[src/rtl/mreq_pkg.sv]
// -----------------------------------------------------------------------------
// mreq_pkg
//   Shared definitions for the memory-request (MREQ) bus and its arbiter.
//   - Field widths of an MREQ transaction (word size, word count, address).
//   - Word-size encodings (byte / half / word).
//   - Arbiter state encoding.
//   - Packed bundle of the per-transaction fields, used to mux one requester
//     onto the execution bus.
// -----------------------------------------------------------------------------
package mreq_pkg;

    localparam int MREQ_WSIZE_W  = 2;
    localparam int MREQ_WCOUNT_W = 8;
    localparam int MREQ_ADDR_W   = 32;

    typedef enum logic [MREQ_WSIZE_W-1:0] {
        MREQ_WSIZE_BYTE = 2'd0,
        MREQ_WSIZE_HALF = 2'd1,
        MREQ_WSIZE_WORD = 2'd2
    } mreq_wsize_e;

    typedef enum logic {
        ARB_IDLE = 1'b0,
        ARB_BUSY = 1'b1
    } arb_state_e;

    // Everything that travels with one MREQ besides the handshake.
    typedef struct packed {
        logic                     wr;
        logic [MREQ_WSIZE_W-1:0]  wsize;
        logic                     aincr;
        logic [MREQ_WCOUNT_W-1:0] wcount;
        logic [MREQ_ADDR_W-1:0]   addr;
    } mreq_fields_t;

endpackage : mreq_pkg

[src/rtl/rr_pick.sv]
// -----------------------------------------------------------------------------
// rr_pick
//   Combinational rotating-priority picker. Starting at i_start and walking
//   upward with wrap-around, the first asserted request bit wins.
//   With i_start tied to 0 it degenerates to fixed lowest-index priority.
//
// Ports
//   i_req     N_REQ  request vector
//   i_start   GW     index searched first
//   o_onehot  N_REQ  one-hot winner (all zero when no request)
//   o_idx     GW     winner index (0 when no request)
//   o_any     1      at least one request present
// -----------------------------------------------------------------------------
module rr_pick #(
    parameter  int N_REQ = 2,
    localparam int GW    = $clog2(N_REQ)
) (
    input  logic [N_REQ-1:0] i_req,
    input  logic [GW-1:0]    i_start,
    output logic [N_REQ-1:0] o_onehot,
    output logic [GW-1:0]    o_idx,
    output logic             o_any
);

    // Explicit wrap so non-power-of-two N_REQ never walks past the last index.
    localparam logic [GW-1:0] LAST = GW'(N_REQ - 1);

    logic [GW-1:0] pos;
    logic          found;

    always_comb begin
        // NOTE: every variable gets a default before any conditional write,
        // otherwise paths that skip the write would infer a latch.
        o_onehot = '0;
        o_idx    = '0;
        found    = 1'b0;
        pos      = i_start;
        for (int i = 0; i < N_REQ; i++) begin
            if (!found && i_req[pos]) begin
                found = 1'b1;
                o_idx = pos;
            end
            pos = (pos == LAST) ? '0 : pos + GW'(1);
        end
        o_onehot[o_idx] = found;
        o_any           = found;
    end

endmodule : rr_pick

[src/rtl/mreq_arb.sv]
// -----------------------------------------------------------------------------
// mreq_arb
//   Arbitrates N_REQ MREQ sources onto the single execution MREQ bus. A grant
//   is taken in IDLE, held through BUSY until the execution side completes
//   (valid & ready) or the granted requester withdraws (protocol error), and
//   is exported so upstream byte-stream muxes can steer with it. Exactly one
//   IDLE bubble cycle separates consecutive grants.
//
//   Build option MREQ_ARB_FIXED_PRIO_EN: when defined, lowest index always
//   wins and no round-robin pointer is built; otherwise round-robin starting
//   after the most recently released requester.
//
// Ports
//   i_clk, i_rst_n            clock, synchronous active-low reset
//   i_req_valid/o_req_ready   per-requester handshake (ready = completion)
//   i_req_wr/wsize/aincr/wcount/addr  per-requester fields, packed k-major
//   o_mreq_valid/i_mreq_ready execution-side handshake
//   o_mreq_*                  fields of the granted requester
//   o_grant, o_grant_idx      one-hot grant (0 when idle) / held index
//   o_busy                    grant held
//   o_err_proto               pulse: granted valid dropped without ready
// -----------------------------------------------------------------------------
module mreq_arb
    import mreq_pkg::*;
#(
    parameter  int N_REQ = 2,
    localparam int GW    = $clog2(N_REQ)
) (
    input  logic                             i_clk,
    input  logic                             i_rst_n,
    input  logic [N_REQ-1:0]                 i_req_valid,
    output logic [N_REQ-1:0]                 o_req_ready,
    input  logic [N_REQ-1:0]                 i_req_wr,
    input  logic [N_REQ*MREQ_WSIZE_W-1:0]    i_req_wsize,
    input  logic [N_REQ-1:0]                 i_req_aincr,
    input  logic [N_REQ*MREQ_WCOUNT_W-1:0]   i_req_wcount,
    input  logic [N_REQ*MREQ_ADDR_W-1:0]     i_req_addr,
    output logic                             o_mreq_valid,
    input  logic                             i_mreq_ready,
    output logic                             o_mreq_wr,
    output logic [MREQ_WSIZE_W-1:0]          o_mreq_wsize,
    output logic                             o_mreq_aincr,
    output logic [MREQ_WCOUNT_W-1:0]         o_mreq_wcount,
    output logic [MREQ_ADDR_W-1:0]           o_mreq_addr,
    output logic [N_REQ-1:0]                 o_grant,
    output logic [GW-1:0]                    o_grant_idx,
    output logic                             o_busy,
    output logic                             o_err_proto
);

    arb_state_e       state, state_nxt;
    logic [GW-1:0]    grant_idx, grant_idx_nxt;
    logic [N_REQ-1:0] grant_oh, grant_oh_nxt;

    logic [GW-1:0]    pick_start;
    logic [GW-1:0]    pick_idx;
    logic [N_REQ-1:0] pick_onehot;
    logic             pick_any;

    logic             busy;
    logic             sel_valid;
    logic             handshake;
    logic             abort;
    logic             release_grant;
    mreq_fields_t     sel;

    // -------------------------------------------------------------------------
    // Winner selection
    // -------------------------------------------------------------------------
`ifdef MREQ_ARB_FIXED_PRIO_EN
    assign pick_start = '0;
`else
    localparam logic [GW-1:0] LAST = GW'(N_REQ - 1);

    // Points one past the last released requester so it goes to the back.
    logic [GW-1:0] rr_ptr;

    always_ff @(posedge i_clk) begin
        if (!i_rst_n) begin
            rr_ptr <= '0;
        end else if (release_grant) begin
            rr_ptr <= (grant_idx == LAST) ? '0 : grant_idx + GW'(1);
        end
    end

    assign pick_start = rr_ptr;
`endif

    rr_pick #(
        .N_REQ (N_REQ)
    ) u_pick (
        .i_req    (i_req_valid),
        .i_start  (pick_start),
        .o_onehot (pick_onehot),
        .o_idx    (pick_idx),
        .o_any    (pick_any)
    );

    // -------------------------------------------------------------------------
    // Granted-requester view
    // -------------------------------------------------------------------------
    assign busy      = (state == ARB_BUSY);
    assign sel_valid = i_req_valid[grant_idx];
    assign handshake = busy && sel_valid && i_mreq_ready;
    // Granted requester withdrew before completion: release and flag it.
    assign abort         = busy && !sel_valid;
    assign release_grant = handshake || abort;

    always_comb begin
        sel = '0;
        for (int k = 0; k < N_REQ; k++) begin
            if (grant_idx == GW'(k)) begin
                sel.wr     = i_req_wr[k];
                sel.wsize  = i_req_wsize[k*MREQ_WSIZE_W +: MREQ_WSIZE_W];
                sel.aincr  = i_req_aincr[k];
                sel.wcount = i_req_wcount[k*MREQ_WCOUNT_W +: MREQ_WCOUNT_W];
                sel.addr   = i_req_addr[k*MREQ_ADDR_W +: MREQ_ADDR_W];
            end
        end
    end

    // -------------------------------------------------------------------------
    // FSM
    // -------------------------------------------------------------------------
    always_ff @(posedge i_clk) begin
        // NOTE: state registers use non-blocking assignment so every register
        // samples pre-edge values regardless of statement order.
        if (!i_rst_n) begin
            state     <= ARB_IDLE;
            grant_idx <= '0;
            grant_oh  <= '0;
        end else begin
            state     <= state_nxt;
            grant_idx <= grant_idx_nxt;
            grant_oh  <= grant_oh_nxt;
        end
    end

    always_comb begin
        state_nxt     = state;
        grant_idx_nxt = grant_idx;
        grant_oh_nxt  = grant_oh;
        unique case (state)
            ARB_IDLE: begin
                if (pick_any) begin
                    state_nxt     = ARB_BUSY;
                    grant_idx_nxt = pick_idx;
                    grant_oh_nxt  = pick_onehot;
                end
            end
            ARB_BUSY: begin
                // Index is kept after release so steering stays stable.
                if (release_grant) begin
                    state_nxt    = ARB_IDLE;
                    grant_oh_nxt = '0;
                end
            end
            default: begin
                state_nxt    = ARB_IDLE;
                grant_oh_nxt = '0;
            end
        endcase
    end

    // -------------------------------------------------------------------------
    // Outputs
    // -------------------------------------------------------------------------
    assign o_busy        = busy;
    assign o_grant       = grant_oh;
    assign o_grant_idx   = grant_idx;
    assign o_mreq_valid  = busy && sel_valid;
    // Completion is passed straight back to the granted requester only.
    assign o_req_ready   = handshake ? grant_oh : '0;
    assign o_err_proto   = abort;

    assign o_mreq_wr     = sel.wr;
    assign o_mreq_wsize  = sel.wsize;
    assign o_mreq_aincr  = sel.aincr;
    assign o_mreq_wcount = sel.wcount;
    assign o_mreq_addr   = sel.addr;

endmodule : mreq_arb

[config.mk]
export PLATFORM = asap7
export DESIGN_NAME = mreq_arb
export DESIGN_NICKNAME = d
export VERILOG_FILES = /design/src/rtl/mreq_pkg.sv /design/src/rtl/rr_pick.sv /design/src/rtl/mreq_arb.sv
export SDC_FILE = /design/constraint.sdc
export NUM_CORES = 1
export LEC_CHECK = 0
export BUFFER_PORTS_ARGS = -buffer_cell BUFx2_ASAP7_75t_R
export CAP_MARGIN = 15
export CORE_ASPECT_RATIO = 0.8
export CORE_MARGIN = 0.75
export CORE_UTILIZATION = 33
export CORNER = WC
export DETAILED_ROUTE_END_ITERATION = 8
export PLACE_DENSITY_LB_ADDON = 0.2
export SLEW_MARGIN = 20
export SYNTH_ARGS = -nofsm -noshare
export SYNTH_HDL_FRONTEND = slang
export SYNTH_SLANG_ARGS = --single-unit
[constraint.sdc]
# times in ps, capacitances in fF
create_clock -name i_clk -period 370 [get_ports i_clk]
set_input_delay 74 -clock i_clk [delete_from_list [all_inputs] [get_ports i_clk]]
set_output_delay 74 -clock i_clk [all_outputs]
set_load 1 [all_outputs]
; ---- Yosys cells after proc, flatten, opt, wreduce, memory -nomap -nowiden
; Cells that the tools add are included.
[word_totals]
wordCells = 47
output_inout_bits = 52
ff_bits = 5
[op_classes]
eq_ne = 2
add_sub_neg = 2
reduce_logical = 10
order_cmp = 5
n_bitwise = 2
mux = 22
[op_table]
columns = op, count
row1 = 44-bit 2-to-1 mux, 1
row2 = 1-bit 2-to-1 mux, 15
row3 = 1-bit by 2-bit less-than comparator with 1-bit output (second input constant), 4
row4 = 2-bit 2-to-1 mux, 3
row5 = 1-bit logical AND, 5
row6 = 2-bit one-hot mux with 2 select lines, 1
row7 = 2-bit AND reduction, 2
row8 = 1-bit adder (second input constant), 2
row9 = 2-bit AND, 1
row10 = 1-bit zero test, 2
row11 = 2-bit by 1-bit != test with 1-bit output (second input constant), 1
row12 = 2-bit != test (second input constant), 1
row13 = 1-bit one-hot mux with 2 select lines, 1
row14 = 1-bit demux with 1-bit select, 1
row15 = 1-bit >= comparator (second input constant), 1
row16 = 1-bit logical OR, 1
row17 = 1-bit NOT, 1

; ---- Depth between registers and ports, before layout
; Gate-level depths: netlist of the first run.
[logic_depth]
ltp_word = 13
ltp_mapped = 5
depth_no_buf = 4

; ---- Cells and area by module
; From an unflattened synthesis of the first run, not the netlist that was laid out.
[hier_totals]
cells_unflattened = 142
hier_area_um2 = 13.574
[by_module_without_submodules]
columns = module, seq_area_each_um2, area_each_um2, cells_per_inst, n_inst
row1 = mreq_arb, 1.458, 13.107, 137, 1
row2 = rr_pick, 0.000, 0.467, 5, 1

; ---- Least setup slack after synthesis of the first run
; No wires, ideal clock.
[synth_path]
kind = flip-flop to output port
from = register grant_idx, in the netlist o_grant_idx
to = output port o_req_ready[0]
setup_slack_ps = 50.0
arrival_time_ps = 246.0
path_stages_with_launch = 6
n_path_buf = 1
cell_sequence = DFFHQNx1 > BUFx12f > INVx5 > AOI21x1 > OR3x1 > NOR2x1
[synth_between]
elab_chain_cells = 5
[synth_rtl]
columns = element, line_no
row1 = from (decl), mreq_arb.sv:52  ; logic [GW-1:0] grant_idx, grant_idx_nxt;
row2 = from (signal assigned), mreq_arb.sv:134  ; grant_idx <= grant_idx_nxt;
row3 = 1-bit 2-to-1 mux (implied by the code) (2 in a row), mreq_arb.sv:103  ; assign sel_valid = i_req_valid[grant_idx];
row4 = 1-bit logical AND (2 in a row), mreq_arb.sv:104  ; assign handshake = busy && sel_valid && i_mreq_ready;
row5 = 2-bit 2-to-1 mux, mreq_arb.sv:173  ; assign o_req_ready = handshake ? grant_oh : '0;
row6 = to (decl), mreq_arb.sv:32  ; output logic [N_REQ-1:0] o_req_ready,
; No other way between the ends. The select of a mux whose other input is x is not followed.

; ---- Worst setup path after layout of the first run
[layout_path]
from = register grant_idx, in the netlist o_grant_idx
to = output port o_req_ready[1]
; Same word-level chain as after synthesis.

==> results.sh, run 1 <==
export IMPL_critical_path_required_ps=296
export IMPL_fin_tns_setup_ps=-1309
export IMPL_critPathArrivalTime_ps=330
export IMPL_crit_fanout=5
export IMPL_final_cell_area_um2=25.3
export IMPL_syn_inst=138
export IMPL_htreeDepth=1
export IMPL_routed_wl_um=506
export IMPL_min_period_over_period_pct=109
export IMPL_numCtsBuffers=3
export IMPL_grt_start_max_net_pins=31
export IMPL_rows=20
export IMPL_areaGrowthSynthToFinish_pct=91.7
export IMPL_violations="setup timing"
export IMPL_synth_compound_area_share_pct=40.2
export IMPL_dieArea_um2=61.4
export IMPL_hold_class="in -> reg"
export IMPL_power_uw=93.2
export IMPL_overflow=0
export IMPL_die_h_um=7.16
export IMPL_synthArstFlopShare_pct=0
export IMPL_cpLargestDelayFamily="flip-flops"
export IMPL_synth_top_cell_area_share_pct=31.1
export IMPL_synth_area_per_cell_um2=0.0957
export IMPL_tritoncts="built"
export IMPL_critPathBufInv=3
export IMPL_finalHoldViolCount=0
export IMPL_gp_congestion=0.537
export IMPL_worstMarginPinSlew_ps=76.6
export IMPL_placed_cell_area_um2=24.5
export IMPL_status="finished, violations left"
export IMPL_drv_slew=0
export IMPL_synth_common_cells="AO21x1, AND2x2, OA21x2"
export IMPL_antenna_left=0
export IMPL_power_leakage_nw=317
export IMPL_clock_latency_ps=52
export IMPL_syn_cell_area_um2=13.2
export IMPL_ys_ff_latch=5
export IMPL_grt_pass1_vias=1843
export IMPL_root_buffer="BUFx2"
export IMPL_cp_start_kind="flop"
export IMPL_start_util_pct=34.8
export IMPL_min_period_ps=404
export IMPL_rsz0062_at_grt="yes"
export IMPL_clockBufferDepth=2
export IMPL_synth_warnings=1
export IMPL_vdd_drop_max_mv=1.01
export IMPL_powerDensity_nw_per_um2=3680
export IMPL_io_pin_count=145
export IMPL_synth_yosys_seq_area_share_pct=11.0
export IMPL_cts_hold_buf=0
export IMPL_clock_skew_ps=2.43
export IMPL_slew_headroom_pct=76.1
export IMPL_max_stage_delay_ps=105
export IMPL_wl_per_cell_um=1.55
export IMPL_dr_pass1_iters=3
export IMPL_whs_ps=56.1
export IMPL_fin_ws_ps=-34.0
export IMPL_grt_pass1_wl_um=770
export IMPL_synth_simple_gate_area_share_pct=37.3
export IMPL_die_x_um=8.57
export IMPL_clkTransAtPathRegs_ps=19
export IMPL_synth_cell_type_count=18
export IMPL_setup_violations=48
export IMPL_path_cells="BUFx6f > INVx6 > AOI21x1 > OR3x1 > NOR2x1 > BUFx3"
export IMPL_vias_per_cell=5.74
export IMPL_timing_fmax_mhz=2480
export IMPL_cp_end_kind="output port"
export IMPL_drive_gt1_share_pct=75.2
export IMPL_fin_nets=380
export IMPL_antenna_cells=0
export IMPL_ff2ff_setup_slack_ps=25
export IMPL_cts_sinks=5
export IMPL_cp_slowest_cell="DFFHQNx2"
export IMPL_drc_errors=0
export IMPL_maxCapViolCount=0
export IMPL_synth_comb_area_leader="compound AO/OA/AOI/OAI gates"
export IMPL_pre_cts_ws_ps=-0.763
export IMPL_grt_usage_pct=9.59
export IMPL_path_class="reg -> out"
export IMPL_syn_nets=231
export IMPL_yosysTopAreaCell="AO21x1"
export IMPL_synthFlopType="DFFHQNx1"
export IMPL_core_um2=37.9
export IMPL_hpwl_um=445
export IMPL_vias=1871
export IMPL_synth_area_top_cells="AO21x1, AND2x2, DFFHQNx1, OA21x2, BUFx2"
export IMPL_drtIter0Drc=27
export IMPL_io_buffers=144
export IMPL_synthAdderAreaFrac_pct=0
export IMPL_synth_xor_area_share_pct=0
export IMPL_synthMostInstantiatedCell="AO21x1"
stage by stage:
stage / utilization [%] / instances
after floorplan: - / 138
after global placement: 64.5 / 318
after detailed placement: 64.5 / 318
after CTS: 66.5 / 326
after global routing: 66.8 / 326
final: 66.8 / 326
routing by layer:
metal / vias to the layer above / wire [um] / track usage [%]
M4: 90 / 75 / 5.06
M2: 835 / 158 / 18.3
M5: 0 / 83 / 7.63
M7: - / 0 / 0
M3: 191 / 188 / 16.8
M6: 0 / 0 / 0
M1: 755 / - / -
flip-flops by register name, indices dropped and copies added (netlist names):
signal	cells
o_grant	2
o_grant_idx	1
pick_start	1
o_busy	1
final timing paths:
check	to	startpoint	cells past startpoint
setup reg to reg	o_grant[1]	o_grant_idx	7
setup / recovery	o_req_ready[1]	o_grant_idx	6
hold / removal	o_grant_idx	i_rst_n	2
hold reg to reg	pick_start	pick_start	2
placed cells by master (no fill, tap or decap), types with 3 or more instances in the layout:
cell type,instances
AND2x2,45
INVx1,6
DFFHQNx1,4
BUFx2,150
BUFx6f,4
AOI21x1,3
NOR2x1,4
AO21x1,47
OA21x2,7
BUFx3,5
area by class of cell:
type / instances / area, um2
fill: 233 / 12.6
timing repair buffer: 155 / 11.7
multi-input combinational: 114 / 10.3
sequential: 5 / 1.47
tap: 40 / 1.17
inverter: 8 / 0.437
clock buffer: 4 / 0.292
repair_timing:
action | CTS | global route
gates resized for setup | 9 | 2
setup endpoints to repair | 49 | 49
setup buffers | 4 | 0
pin swaps | 1 | 0
logic make-up after synthesis:
group	Yosys count
AOI/OAI and AO/OA	58
buffers and inverters	19
DFF	5
and+or+nand+nor	56
where the power goes:
part | switching [mW] | internal, mW
clock | 0.00523 | 0.00842
combinational | 0.0229 | 0.0409
sequential | 0.00127 | 0.0141
total | 0.0294 | 0.0635
worst reg2reg max path, delay by kind of cell, from the launching register on:
| family | cells | stage delay [ps] |
|---|---|---|
| buffers and inverters | 4 | 123 |
| DFF | 1 | 105 |
| and+or+nand+nor | 1 | 63 |
| AOI/OAI and AO/OA | 2 | 36 |
Power figures use the tool's default switching activity.
==> inputs of run 2 (changes only) <==
==> constraint.sdc (replaced) <==
# times in ps, capacitances in fF
create_clock -name i_clk -period 390 [get_ports i_clk]
set_input_delay 78 -clock i_clk [delete_from_list [all_inputs] [get_ports i_clk]]
set_output_delay 78 -clock i_clk [all_outputs]
set_load 1 [all_outputs]
==> run 2 against run 1 <==
- the run still ends with setup timing unresolved
- largest power group unchanged
- die area stayed put
- clock power is 4% lower
- cell area is 3.0% higher
- worst hold slack better by 3.8 ps
- critical path type unchanged
- critical endpoint is now o_req_ready[0]
==> results.sh, run 2 (synthesized netlist as in run 1, its figures left out) <==
export IMPL_powerDensity_nw_per_um2=3520
export IMPL_status="finished, violations left"
export IMPL_gp_congestion=0.589
export IMPL_wl_m2_um=167
export IMPL_tritoncts="built"
export IMPL_clockBufferDepth=2
export IMPL_fillerInstances=230
export IMPL_wl_m3_um=197
export IMPL_wl_per_cell_um=1.61
export IMPL_power_leakage_nw=339
export IMPL_path_cells="BUFx6f > INVx5 > AOI21x1 > OR3x1 > NOR2x1 > BUFx3"
export IMPL_grt_pass1_vias=1867
export IMPL_worstMarginPinSlew_ps=119
export IMPL_io_buffers=144
export IMPL_rows=20
export IMPL_areaGrowthSynthToFinish_pct=97.5
export IMPL_vias=1866
export IMPL_numCtsBuffers=3
export IMPL_final_util_pct=68.8
export IMPL_root_buffer="BUFx2"
export IMPL_rsz0062_at_grt="yes"
export IMPL_largest_reg_flops=2
export IMPL_finalHoldViolCount=0
export IMPL_path_class="reg -> out"
export IMPL_fin_cells=328
export IMPL_antenna_left=0
export IMPL_core_um2=37.9
export IMPL_final_common_cell="BUFx2"
export IMPL_drc_errors=0
export IMPL_routed_wl_um=529
export IMPL_overflow=0
export IMPL_io_pin_count=145
export IMPL_fin_ws_ps=-18.6
export IMPL_wl_m4_um=84
export IMPL_power_uw=91.9
export IMPL_cp_start_kind="flop"
export IMPL_fin_nets=382
export IMPL_cts_hold_buf=0
export IMPL_min_period_ps=409
export IMPL_setup_violations=48
export IMPL_start_util_pct=34.8
export IMPL_dieArea_um2=61.4
export IMPL_die_x_um=8.57
export IMPL_critPathArrivalTime_ps=331
export IMPL_grt_start_max_net_pins=35
export IMPL_vdd_drop_max_mv=0.972
export IMPL_top_layer_used="M5"
export IMPL_hold_class="in -> reg"
export IMPL_antenna_cells=0
export IMPL_hpwl_um=449
export IMPL_clock_latency_ps=53
export IMPL_crit_fanout=6
export IMPL_critPathBufInv=3
export IMPL_layout_cells_most_common_list="BUFx2, AO21x1, AND2x2, BUFx3, OA21x2"
export IMPL_cp_end_kind="output port"
export IMPL_dpl_cell_count=316
export IMPL_cts_sinks=5
export IMPL_critical_path_required_ps=312
export IMPL_maxCapViolCount=0
export IMPL_max_stage_delay_ps=99
export IMPL_grt_usage_pct=9.78
export IMPL_grt_pass1_wl_um=782
export IMPL_clock_skew_ps=2.22
export IMPL_drv_slew=0
export IMPL_cpLargestDelayFamily="flip-flops"
export IMPL_clkTransAtPathRegs_ps=19
export IMPL_min_period_over_period_pct=105
export IMPL_timing_fmax_mhz=2450
export IMPL_placed_cell_area_um2=24.3
export IMPL_final_cell_area_um2=26.1
export IMPL_drive_gt1_share_pct=75.3
export IMPL_whs_ps=59.8
export IMPL_violations="setup timing"
export IMPL_slew_headroom_pct=62.8
export IMPL_cp_slowest_cell="DFFHQNx2"
export IMPL_htreeDepth=1
export IMPL_die_h_um=7.16
export IMPL_vias_per_cell=5.69
export IMPL_drtIter0Drc=31
export IMPL_dr_pass1_iters=2
## run 2: changes by cell type in the layout (fill, tap and decap cells not counted)
cell,before,now
AND2x2,45,43
AND2x4,1,3
BUFx12f,0,2
BUFx2,150,137
BUFx3,5,19
BUFx6f,4,3
INVx5,0,1
INVx6,1,0
## run 2: worst reg2reg max path: stages, from the launching register on
cell and delay (ps):
DFFHQNx2 99, BUFx6f 41, INVx5 15, AOI21x1 16, BUFx3 35, BUFx2 38
OR4x1 63, AOI21x1 19
## run 2: final timing paths
path | start | to | slack (ps) | depth (start not counted)
setup / recovery | o_grant_idx | o_req_ready[0] | -19 | 6
hold / removal | i_rst_n | o_grant_idx | 60 | 2
setup reg to reg | o_grant_idx | o_grant[1] | 43 | 7
hold reg to reg | pick_start | pick_start | 105 | 2
## run 2: power by group
group	total, mW	internal, mW	switching [mW]
logic	0.0640	0.0415	0.0222
clock network	0.0131	0.00798	0.00507
registers	0.0148	0.0134	0.00138
total	0.0919	0.0628	0.0287
## run 2: cell type report
type	instances	area [um2]	area share, %
tap	40	1.17	4.47
inverter	8	0.423	1.62
clock buffer	4	0.292	1.12
timing repair buffer	157	12.3	47.2
sequential	5	1.47	5.65
multi-input combinational	114	10.4	39.9
## run 2: repair_timing
action | in CTS | in global routing
setup buffers | 4 | 3
gates cloned | 0 | 1
pin swaps | 1 | 1
gates resized for setup | 8 | 19
setup endpoints to repair | 48 | 48
## run 2: metal layers
metal,up-vias,global-route usage (%)
M4,92,6.24
M5,0,7.70
M6,0,0
M1,759,-
M7,-,0
M2,819,18.7
M3,196,16.3
## run 2: metrics by stage
step / TNS, ps / setup slack (ps)
final: -437 / -18.6
after global routing: -897 / -31.3
after CTS: -886 / -21.7
after detailed placement: 0 / 23.9
after global placement: 0 / 25.3
after floorplan: 0 / 66.0
==> inputs of run 3 (changes only) <==
--- a/config.mk
+++ b/config.mk
@@ -5,6 +5,7 @@
 export SDC_FILE = /design/constraint.sdc
 export NUM_CORES = 1
 export LEC_CHECK = 0
+export ABC_AREA = 1
 export BUFFER_PORTS_ARGS = -buffer_cell BUFx2_ASAP7_75t_R
 export CAP_MARGIN = 15
 export CORE_ASPECT_RATIO = 0.8
@@ -12,7 +13,7 @@
 export CORE_UTILIZATION = 33
 export CORNER = WC
 export DETAILED_ROUTE_END_ITERATION = 8
-export PLACE_DENSITY_LB_ADDON = 0.2
+export PLACE_DENSITY_LB_ADDON = 0.25
 export SLEW_MARGIN = 20
 export SYNTH_ARGS = -nofsm -noshare
 export SYNTH_HDL_FRONTEND = slang
==> run 3 against run 2 <==
- the run still ends with setup timing unresolved
- synthesized cell count rose by 0.72%
- clock power barely moved
- clock skew fell by 0.076 ps
- power rose by 12%
- sequential power fell by 3%
- die area fell by 0.80%
==> results.sh, run 3 <==
export IMPL_status="finished, violations left"
export IMPL_violations="setup timing"
export IMPL_fin_ws_ps=-23.3
export IMPL_crit_fanout=8
export IMPL_drv_slew=0
export IMPL_power_switching_uw=30.9
export IMPL_die_x_um=8.54
export IMPL_final_common_cell="BUFx2"
export IMPL_min_period_ps=413
export IMPL_drive_gt1_share_pct=74.5
export IMPL_path_class="reg -> out"
export IMPL_synthMostInstantiatedCell="AO21x1"
export IMPL_vias=1903
export IMPL_die_h_um=7.13
export IMPL_internal_power_uw=71.5
export IMPL_dieArea_um2=60.9
export IMPL_clkTransAtPathRegs_ps=18
export IMPL_final_util_pct=79.5
export IMPL_use_m3_pct=17.7
export IMPL_yosysTopAreaCell="AO21x1"
export IMPL_seqPwrFrac_pct=14.0
export IMPL_hold_class="in -> reg"
export IMPL_layout_cells_most_common_list="BUFx2, AO21x1, BUFx3, AND2x4"
export IMPL_synth_warnings=1
export IMPL_largest_reg_flops=2
export IMPL_areaGrowthSynthToFinish_pct=130
export IMPL_grt_start_max_net_pins=34
export IMPL_antenna_left=0
export IMPL_synthArstFlopShare_pct=0
export IMPL_power_uw=103
export IMPL_min_period_over_period_pct=106
export IMPL_routed_wl_um=544
export IMPL_maxCapViolCount=0
export IMPL_cp_start_kind="flop"
export IMPL_fin_nets=388
export IMPL_clock_power_share_pct=12.4
export IMPL_finalHoldViolCount=0
export IMPL_rows=20
export IMPL_cts_hold_buf=0
export IMPL_m4_usage_pct=5.32
export IMPL_synth_top_cell_area_share_pct=31.4
export IMPL_max_stage_delay_ps=115
export IMPL_combPwrFrac_pct=73.6
export IMPL_synth_area_top_cells="AO21x1, AND2x2, DFFHQNx1, NAND2x1, AOI21x1"
export IMPL_cp_slowest_cell="DFFHQNx2"
export IMPL_sw_frac_of_total_pct=30.1
export IMPL_gp_congestion=0.517
export IMPL_overflow=0
export IMPL_powerDensity_nw_per_um2=3410
export IMPL_tritoncts="built"
export IMPL_grt_pass1_vias=1887
export IMPL_dr_pass1_iters=2
export IMPL_cp_end_kind="output port"
export IMPL_io_buffers=144
export IMPL_clockBufferDepth=2
export IMPL_core_um2=37.9
export IMPL_critPathArrivalTime_ps=335
export IMPL_rsz0062_at_grt="yes"
export IMPL_critPathBufInv=3
export IMPL_critical_path_required_ps=312
export IMPL_wl_per_cell_um=1.63
export IMPL_cts_sinks=5
export IMPL_worstMarginPinSlew_ps=73.3
export IMPL_syn_inst=139
export IMPL_numCtsBuffers=3
export IMPL_setup_violations=48
export IMPL_htreeDepth=1
export IMPL_slew_headroom_pct=77.1
export IMPL_busiest_layer="M2"
export IMPL_clock_skew_ps=2.15
export IMPL_pre_cts_ws_ps=17.9
export IMPL_path_cells="BUFx12f > BUFx12f > AND2x4 > AO21x1 > BUFx3"
export IMPL_ys_ff_latch=5
export IMPL_wl_m2_um=166
export IMPL_syn_cell_area_um2=13.1
export IMPL_io_pin_count=145
export IMPL_synthFlopType="DFFHQNx1"
export IMPL_root_buffer="BUFx2"
export IMPL_hpwl_um=405
export IMPL_whs_ps=59.5
export IMPL_final_cell_area_um2=30.1
export IMPL_placed_cell_area_um2=24.6
export IMPL_clock_latency_ps=52
export IMPL_synth_area_per_cell_um2=0.0941
export IMPL_synth_yosys_seq_area_share_pct=11.1
export IMPL_timing_fmax_mhz=2420
export IMPL_wl_m4_um=86
export IMPL_synth_common_cells="AO21x1, AND2x2, NAND2x1"
export IMPL_grt_pass1_wl_um=782
export IMPL_wl_m3_um=209
export IMPL_crit_top_cell="BUFx12f"
export IMPL_syn_nets=232
export IMPL_antenna_cells=0
export IMPL_vias_per_cell=5.70
export IMPL_vdd_drop_max_mv=1.06
export IMPL_power_leakage_nw=432
export IMPL_drtIter0Drc=10
export IMPL_synth_cell_type_count=16
export IMPL_grtUsagem2_pct=19.6
export IMPL_cpLargestDelayFamily="flip-flops"
export IMPL_drc_errors=0
export IMPL_start_util_pct=34.5
export IMPL_grt_usage_pct=10.1
export IMPL_fillerInstances=201
-- run 3: cell count changes in the layout (fill, tap and decap cells not counted), sizes merged, moves of 3 or more --
| cell | previous run | this run |
|---|---|---|
| OAI21 | 0 | 3 |
| BUF | 161 | 164 |
| NAND2 | 2 | 7 |
| OA21 | 7 | 0 |
-- run 3: cell families after synthesis --
group / count (synthesis) / synth area share (%)
AO/OA/AOI/OAI: 55 / 38.6
buffers and inverters: 19 / 9.70
flip-flops: 5 / 11.1
AND/OR/NAND/NOR: 60 / 40.6
-- run 3: layer usage --
metal,part of all wire (%),vias to the layer above
M7,0,-
M6,0,0
M5,15,0
M4,16,93
M3,38,175
M2,31,872
M1,-,763
-- run 3: final timing paths --
path         slack [ps]  depth (start not counted)        start             end
min                  60                          2      i_rst_n          o_busy
min reg2reg         100                          2   pick_start      pick_start
max reg2reg          44                          8  o_grant_idx      pick_start
max                 -23                          5  o_grant_idx  o_mreq_addr[7]
-- run 3: final cells by class --
type	count	area [um2]	area share, %
Tap cell	40	1.17	3.87
Inverter	10	0.510	1.69
Multi-Input combinational cell	115	12.6	41.9
Clock buffer	4	0.292	0.968
Timing Repair Buffer	160	14.1	46.7
Sequential cell	5	1.47	4.89
-- run 3: metrics by stage --
step	setup TNS, ps	std cells
2_1_floorplan	0	139
3_3_place_gp	0	319
3_5_place_dp	0	319
4_1_cts	-903	329
5_1_grt	-1362	334
6_report	-857	334
-- run 3: power by group through the flow --
stage	Clock, mW	Sequential (mW)	Combinational [mW]
2_1_floorplan	0	0.0144	0.0306
3_3_place_gp	0	0.0145	0.0565
3_5_place_dp	0	0.0145	0.0567
4_1_cts	0.0129	0.0143	0.0698
5_1_grt	0.0137	0.0144	0.0790
6_report	0.0128	0.0143	0.0757
-- run 3: timing repair --
action                                 CTS  global route
resized for setup                       85            26
setup endpoints to repair               47            49
pin swaps                               21            22
endpoints found under the hold margin    0             0
setup buffers                            3             4
gates cloned                             3             1
-- run 3: worst register-to-register path, stage delays in order (launching register included) --
cell and delay [ps]:
DFFHQNx2 115, BUFx2 46, BUFx6f 28, NAND2x2 18, OAI21x1 22, BUFx2 34
AOI21x1 23, NAND2x1 21, AOI21x1 18
